<file path="src/rtl/arena_scanner_pkg.sv">
`default_nettype none
// ============================================================================
// Module      : arena_scanner_pkg
// Description : Shared definitions for the arena seeder/evolver/scanner family:
//               FSM state encodings and the row/column index width.
// Revision    : 1.0 - initial release
// ============================================================================
package arena_scanner_pkg;

    // Row and column indices are 10 bits wide, enough for a 1024x1024 arena.
    localparam int IDX_W = 10;

    // Encodings are shared with the seeder and evolver so that state values
    // read the same in every block of the arena family.
    typedef enum logic [1:0] {
        IDLE  = 2'b00,
        FETCH = 2'b01,
        SHIFT = 2'b10
    } scan_state_t;

endpackage
`default_nettype wire

</file>
<file path="src/rtl/arena_scanner_row_shifter.sv">
`default_nettype none
// ============================================================================
// Module      : arena_row_shifter
// Description : Parallel-load, shift-left register holding one arena row.
//               The MSB is the cell currently presented (column 0 first).
// Revision    : 1.0 - initial release
// ============================================================================
module arena_row_shifter
    import arena_scanner_pkg::*;
#(
    parameter int WIDTH = 10
) (
    input  logic             clk,
    input  logic             reset,
    input  logic             i_load,
    input  logic             i_shift,
    input  logic [WIDTH-1:0] i_data,
    output logic             o_msb
);

    logic [WIDTH-1:0] r_q;

    // Load has priority; shifting moves the next column into the MSB slot.
    always_ff @(posedge clk or posedge reset) begin
        if (reset) begin
            r_q <= '0;
        end else if (i_load) begin
            r_q <= i_data;
        end else if (i_shift) begin
            r_q <= {r_q[WIDTH-2:0], 1'b0};
        end
    end

    assign o_msb = r_q[WIDTH-1];

endmodule
`default_nettype wire

</file>
<file path="src/rtl/arena_scanner.sv">
`default_nettype none
// ============================================================================
// Module      : arena_scanner
// Description : Walks every arena row, latches its column word and streams
//               the cells out one per transfer over a valid/ready handshake.
//               Optional macro ARENA_SCANNER_POPCOUNT_EN adds a live_count
//               output counting live cells transferred in the current scan.
// Revision    : 1.0 - initial release
// ============================================================================
module arena_scanner
    import arena_scanner_pkg::*;
#(
    parameter int ARENA_WIDTH  = 10,
    parameter int ARENA_HEIGHT = 10
) (
    input  logic                   clk,
    input  logic                   reset,
    input  logic                   start,
    output logic                   ready,
    output logic [IDX_W-1:0]       arena_row_select,
    input  logic [ARENA_WIDTH-1:0] arena_columns,
    output logic                   cell_valid,
    input  logic                   cell_ready,
    output logic                   cell_data,
    output logic [IDX_W-1:0]       cell_row,
    output logic [IDX_W-1:0]       cell_col,
    output logic                   cell_last
`ifdef ARENA_SCANNER_POPCOUNT_EN
    ,
    output logic [19:0]            live_count
`endif
);

    localparam logic [IDX_W-1:0] c_MAX_COLUMN = IDX_W'(ARENA_WIDTH - 1);
    localparam logic [IDX_W-1:0] c_MAX_ROW    = IDX_W'(ARENA_HEIGHT - 1);
    localparam logic [IDX_W-1:0] c_ONE        = IDX_W'(1);

    scan_state_t      r_state;
    logic             r_ready;
    logic             r_cell_valid;
    logic [IDX_W-1:0] r_row;
    logic [IDX_W-1:0] r_col;

    logic w_xfer;
    logic w_col_end;
    logic w_row_end;
    logic w_load;
    logic w_shift;
    logic w_msb;

    assign w_xfer    = r_cell_valid & cell_ready;
    assign w_col_end = (r_col == c_MAX_COLUMN);
    assign w_row_end = (r_row == c_MAX_ROW);
    assign w_load    = (r_state == FETCH);
    // The last column never shifts: the next FETCH reloads the register.
    assign w_shift   = w_xfer & ~w_col_end;

    arena_row_shifter #(
        .WIDTH (ARENA_WIDTH)
    ) u_row_shifter (
        .clk     (clk),
        .reset   (reset),
        .i_load  (w_load),
        .i_shift (w_shift),
        .i_data  (arena_columns),
        .o_msb   (w_msb)
    );

    // Scan FSM with row/column counters and registered ready/valid flags.
    always_ff @(posedge clk or posedge reset) begin
        if (reset) begin
            r_state      <= IDLE;
            r_ready      <= 1'b1;
            r_cell_valid <= 1'b0;
            r_row        <= '0;
            r_col        <= '0;
        end else begin
            case (r_state)
                IDLE: begin
                    if (start) begin
                        r_state <= FETCH;
                        r_ready <= 1'b0;
                        r_row   <= '0;
                        r_col   <= '0;
                    end
                end
                FETCH: begin
                    r_col        <= '0;
                    r_cell_valid <= 1'b1;
                    r_state      <= SHIFT;
                end
                SHIFT: begin
                    if (w_xfer) begin
                        if (!w_col_end) begin
                            r_col <= r_col + c_ONE;
                        end else if (!w_row_end) begin
                            r_row        <= r_row + c_ONE;
                            r_cell_valid <= 1'b0;
                            r_state      <= FETCH;
                        end else begin
                            r_cell_valid <= 1'b0;
                            r_ready      <= 1'b1;
                            r_state      <= IDLE;
                        end
                    end
                end
                default: begin
                    r_state      <= IDLE;
                    r_ready      <= 1'b1;
                    r_cell_valid <= 1'b0;
                end
            endcase
        end
    end

`ifdef ARENA_SCANNER_POPCOUNT_EN
    logic [19:0] r_live_count;

    // Live-cell tally: cleared when a scan starts, held once the scan ends.
    always_ff @(posedge clk or posedge reset) begin
        if (reset) begin
            r_live_count <= '0;
        end else if ((r_state == IDLE) && start) begin
            r_live_count <= '0;
        end else if (w_xfer && w_msb) begin
            r_live_count <= r_live_count + 20'd1;
        end
    end

    assign live_count = r_live_count;
`endif

    assign ready            = r_ready;
    assign arena_row_select = r_row;
    assign cell_valid       = r_cell_valid;
    assign cell_data        = r_cell_valid & w_msb;
    assign cell_row         = r_row;
    assign cell_col         = r_col;
    assign cell_last        = r_cell_valid & w_col_end & w_row_end;

endmodule
`default_nettype wire

</file>
<file path="config.mk">
export PLATFORM = asap7
export DESIGN_NAME = arena_scanner
export DESIGN_NICKNAME = d
export VERILOG_FILES = /design/src/rtl/arena_scanner_pkg.sv /design/src/rtl/arena_scanner_row_shifter.sv /design/src/rtl/arena_scanner.sv
export SDC_FILE = /design/constraint.sdc
export NUM_CORES = 1
export LEC_CHECK = 0
export ABC_CLOCK_PERIOD_IN_PS = 424
export BUFFER_PORTS_ARGS = -buffer_cell BUFx4_ASAP7_75t_R
export CAP_MARGIN = 20
export CORE_MARGIN = 1
export CORE_UTILIZATION = 35
export CORNER = BC
export CTS_BUF_LIST = BUFx2_ASAP7_75t_R BUFx4_ASAP7_75t_R BUFx8_ASAP7_75t_R
export CTS_CLUSTER_SIZE = 10
export DETAILED_ROUTE_END_ITERATION = 8
export REMOVE_ABC_BUFFERS = 1
export SKIP_LAST_GASP = 1
export SYNTH_ARGS = -nofsm -noshare
export SYNTH_HDL_FRONTEND = slang
export SYNTH_SLANG_ARGS = --single-unit
</file>
<file path="constraint.sdc">
# times in ps, capacitances in fF
create_clock -name clk -period 424 [get_ports clk]
set_clock_uncertainty 5 [all_clocks]
set_input_delay 42.4 -clock clk [delete_from_list [all_inputs] [get_ports clk]]
set_output_delay 42.4 -clock clk [all_outputs]
set_load 3 [all_outputs]
</file>
# Word level (Yosys, flattened, before mapping)
# Index checks and enable logic that the tools add are counted.
word_totals:
  register_bits: 34
  word_cells: 58
classes:
  addsub: 2
  n_eq_ne: 10
  n_mux: 23
  bitwise: 8
  n_reduce_logical: 9
op_table:
  columns: ["operator", "count"]
  rows:
  - ["$mux W10", 8]
  - ["$pmux W10 S3", 1]
  - ["$add A10 B1 Y10 const B", 2]
  - ["$eq A10 B4 Y1 const B", 2]
  - ["$pmux W10 S2", 1]
  - ["$ne A2 B2 Y1 const B", 6]
  - ["$reduce_and A5 Y1", 2]
  - ["$mux W1", 7]
  - ["$mux W2", 3]
  - ["$pmux W1 S3", 2]
  - ["$pmux W2 S3", 1]
  - ["$reduce_and A3 Y1", 2]
  - ["$and A1 B1 Y1", 5]
  - ["$reduce_and A4 Y1", 1]
  - ["$reduce_bool A2 Y1", 2]
  - ["$not A1 Y1", 3]
  - ["$reduce_bool A3 Y1", 1]
  - ["$eq A2 B1 Y1 const B", 1]
  - ["$eq A2 B2 Y1 const B", 1]
  - ["$logic_not A2 Y1", 1]

# Logic depth before layout (Yosys ltp)
depth:
  depth_word: 5
  ltp_mapped: 8

# Cells and area by module
# A second synthesis with hierarchy kept.
hier_totals:
  hier_cells: 238
  hier_area_um2: 31.347
by_module_without_submodules:
  columns: ["module", "instances", "cells_each", "area_each_um2"]
  rows:
  - ["arena_scanner", 1, 183, 23.503]
  - ["arena_row_shifter", 1, 55, 7.844]

# Worst setup path before layout
# Ideal clock, no wire load.
synth_path:
  kind: "reg2reg"
  startpoint: "register r_col[0] (netlist: cell_col[0])"
  endpoint: "register r_row[4] (netlist: arena_row_select[4])"
  setup_time_ps: 14.9
  arrival_time_ps: 187.0
  t_required_ps: 404.1
  path_slack_ps: 217.1
  stages_incl_launch_ff: 7
  path_buffers: 1
  synth_period_minus_slack_ps: 206.9
  cell_sequence: "DFFASRHQNx1 INVx2 AND4x1 AO31x2 BUFx2 AND4x1 AO221x1"
synth_between:
  elab_chain_len: 3
synth_lines:
  columns: ["element", "line_no", "text"]
  rows:
  - ["from (decl)", "arena_scanner.sv:42", "logic [IDX_W-1:0] r_col;"]
  - ["from (signal assigned)", "arena_scanner.sv:95", "r_col <= r_col + c_ONE;"]
  - ["$eq A10 B4 Y1", "arena_scanner.sv:52", "assign w_col_end = (r_col == c_MAX_COLUMN);"]
  - ["$ne A2 B2 Y1 (no line)", null, null]
  - ["$reduce_and A5 Y1 (no line)", null, null]
  - ["to (signal assigned)", "arena_scanner.sv:97", "r_row <= r_row + c_ONE;"]
  - ["to (decl)", "arena_scanner.sv:41", "logic [IDX_W-1:0] r_row;"]
# Every way passes these cells.
# A chain may end at the register's enable or synchronous reset.

# Worst setup path in the final report
layout_path:
  startpoint: "register r_row[4] (netlist: arena_row_select[4])"
  endpoint: "output cell_last"
layout_between:
  elab_chain_len: 2
layout_lines:
  columns: ["element", "line_no", "text"]
  rows:
  - ["$eq A10 B4 Y1", "arena_scanner.sv:53", "assign w_row_end = (r_row == c_MAX_ROW);"]
  - ["$and A1 B1 Y1", "arena_scanner.sv:139", "assign cell_last = r_cell_valid & w_col_end & w_row_end;"]
  - ["to (decl)", "arena_scanner.sv:27", "output logic cell_last"]
# Every way passes these cells.

==> results.toml <==
[outcome]
status = "complete, no violations"

[detailed_routing]
avgViaCountPerCell = 6.42
drc = 0
finalWirelength_um = 598
num_vias = 2285
ant_nets = 0
wl_per_cell_um = 1.68
dr.pass1.iters = 3
drtIter0Drc = 48

[timing]
rsz0062_at_grt = "false"
worst_slew_pin_slew_ps = 187
hold_violations = 0
max_slew_margin = 0.414
min_period_over_period = 0.604
fin_setup_tns_ps = 0
min_period_ps = 256
setup_viol = 0
slew_viol_final = 0
fmax_mhz = 3900

[placement]
dpl.hpwl_um = 448
place_congestion = 0.514
io_buffers = 47
placed_cell_area_um2 = 36.9

[power]
peakVddDrop_v = 0.00129
powerDensity_mw_per_mm2 = 4980
leakage_nw = 18.9

[cts]
clockRootBuffer = "BUFx2"
cts.sinks = 34
clk_latency_ps = 38
tritoncts.num_buffers = 5
cts_setup_buffers = 0
clk_pin_slew_ps = 23
cts_tree = "built"
postCtsResizedCells = 0
clockBufferDepth = 2
cts_hold_buffers = 0
htree_levels = 2

[finish]
num_antenna_cells = 0
finalNetCount = 301
nFillCells = 464
layout-drive-gt1-share = 0.292
stdcell_area_um2 = 37.5
multiInputGateArea_um2 = 14.2
area_growth_pct = 23.7
regArea_um2 = 12.9

[setup_path]
worstPathRequired_ps = 377
path_class = "flip-flop to output pin"
critPathArrivalTime_ps = 209
critPathMaxFanout = 7
crit_chain = "INVx2 > OR4x1 > OR4x1 > NOR3x1 > BUFx4"
crit_top_cell = "OR4x1"
endpoint_kind = "output pin"
critPathMaxStageDelay_ps = 53
cp_slowest_cell = "DFFASRHQNx1"
start_kind = "flip-flop"

[logic_synthesis]
synth_area_leaders = "DFFASRHQNx1, AND3x1, AO21x1"
postSynthCellCount = 220
synth.most_common_cell = "DFFASRHQNx1"
synth-seq-area-share = 0.425
ys_top_cells_by_count = "DFFASRHQNx1, INVx1, BUFx2"
yosysUniqueCellTypes = 36
ys_warn_count = 1
yosysTopAreaCell = "DFFASRHQNx1"
ys_seq_elements = 34
synth_area_um2 = 30.3
synth_top_area_frac = 0.425
synth-main-ff-cell = "DFFASRHQNx1"
async_flop_share = 1.00
syn_area_per_cell_um2 = 0.138

[die]
dieArea_um2 = 128
ioPinCount = 48
die_h_um = 11.3
rows = 34
core_area_um2 = 84.8
die_w_um = 11.3
start_util = 0.358

[global_routing]
grt_max_degree = 31
grt_pass1_vias = 2097
grt_use_total = 0.0586
grt_pass1_wl_um = 972
gr-total-overflow = 0

[flow_run]
cap_viol_max_count = 0

[hold_path]
worstHoldPathType = "input port to flip-flop"
==> critical path, delay by kind of cell, from the launching register on <==
| kind | cells | cell delay [ps] |
|---|---|---|
| and+or+nand+nor | 3 | 81 |
| DFF | 1 | 53 |
| buffers and inverters | 2 | 36 |
==> where the power goes <==
part           leakage (nW)  total [mW]  switching [mW]  internal, mW
clock                 0.446      0.0711          0.0409        0.0302
combinational          14.6      0.0246          0.0127        0.0119
sequential             3.82      0.0911         0.00396        0.0871
total                  18.9       0.187          0.0576         0.129
==> state kept, by name, indices dropped and copies added (netlist names) <==
register	cells
cell_valid	1
r_state	2
cell_col	10
u_row_shifter.r_q	10
arena_row_select	10
ready	1
==> stage by stage <==
step | setup WS (ps) | power (mW) | hold WS [ps] | utilization | cells
after CTS | 167 | 0.188 | 12.6 | 0.443 | 356
after floorplan | 198 | 0.109 | 32.3 | - | 232
after global placement | 182 | 0.118 | 33.8 | 0.435 | 348
after global routing | 160 | 0.193 | 11.2 | 0.443 | 356
after detailed placement | 179 | 0.118 | 34.7 | 0.435 | 348
final | 168 | 0.187 | 13.7 | 0.443 | 356
==> logic make-up after synthesis <==
family / Yosys count / synth area share
compound gates: 59 / 0.227
xor+xnor: 2 / 0.0106
buf+inv: 51 / 0.105
flops: 34 / 0.425
other cells: 1 / 0.00144
simple gates: 73 / 0.231
==> metal layers <==
metal  up-vias  global-route usage  wire (um)
M1         870                   -          -
M2        1277               0.140        248
M3         107               0.108        281
M4          31              0.0251         49
M5           0              0.0163         20
M6           0                   0          0
M7           -                   0          0
==> path summary, 6_finish.rpt <==
check                                                  from                          endpoint  slack (ps)  cells past startpoint
min                                        arena_columns[0]  u_row_shifter.r_q[0]$_DFFE_PP0P_          14                      3
max in group asynchronous                             reset           cell_col[5]$_DFFE_PP0P_         315                      3
max reg2reg                          r_state[0]$_DFFE_PP0P_  u_row_shifter.r_q[0]$_DFFE_PP0P_         171                      4
min reg2reg                u_row_shifter.r_q[0]$_DFFE_PP0P_  u_row_shifter.r_q[0]$_DFFE_PP0P_          35                      1
min in group asynchronous                             reset           cell_col[4]$_DFFE_PP0P_          36                      2
max                         arena_row_select[4]$_DFFE_PP0P_                         cell_last         168                      5
==> cell usage in the layout, fill, tap and decap left out, types with 2 or more instances in the layout <==
cell / netlist / final
AND2x2: 5 / 5
AND3x1: 14 / 14
AND3x2: 3 / 3
AND4x1: 6 / 6
AND5x1: 4 / 4
AO21x1: 14 / 14
AO221x1: 7 / 7
AO22x1: 2 / 2
AO32x1: 3 / 3
AOI21x1: 10 / 10
AOI22x1: 2 / 2
BUFx2: 16 / 6
BUFx4: 0 / 47
DFFASRHQNx1: 34 / 34
INVx1: 26 / 26
INVx2: 3 / 4
NAND2x1: 5 / 5
NOR2x1: 14 / 14
OA211x2: 6 / 6
OA21x2: 2 / 2
OAI21x1: 10 / 10
OR2x2: 2 / 2
OR3x1: 9 / 9
OR4x1: 5 / 5
OR5x1: 2 / 2
TIEHIx1: 1 / 34
XNOR2x2: 2 / 2
==> final cells by class <==
| cell class | instances | area share |
|---|---|---|
| Multi-Input combinational cell | 134 | 0.379 |
| Clock buffer | 7 | 0.0163 |
| Sequential cell | 34 | 0.343 |
| Tie cell | 34 | 0.0396 |
| Tap cell | 68 | 0.0528 |
| Inverter | 30 | 0.0377 |
| Clock inverter | 1 | 0.00155 |
| Timing Repair Buffer | 48 | 0.130 |
No activity file was read; power rests on OpenSTA's default activity.
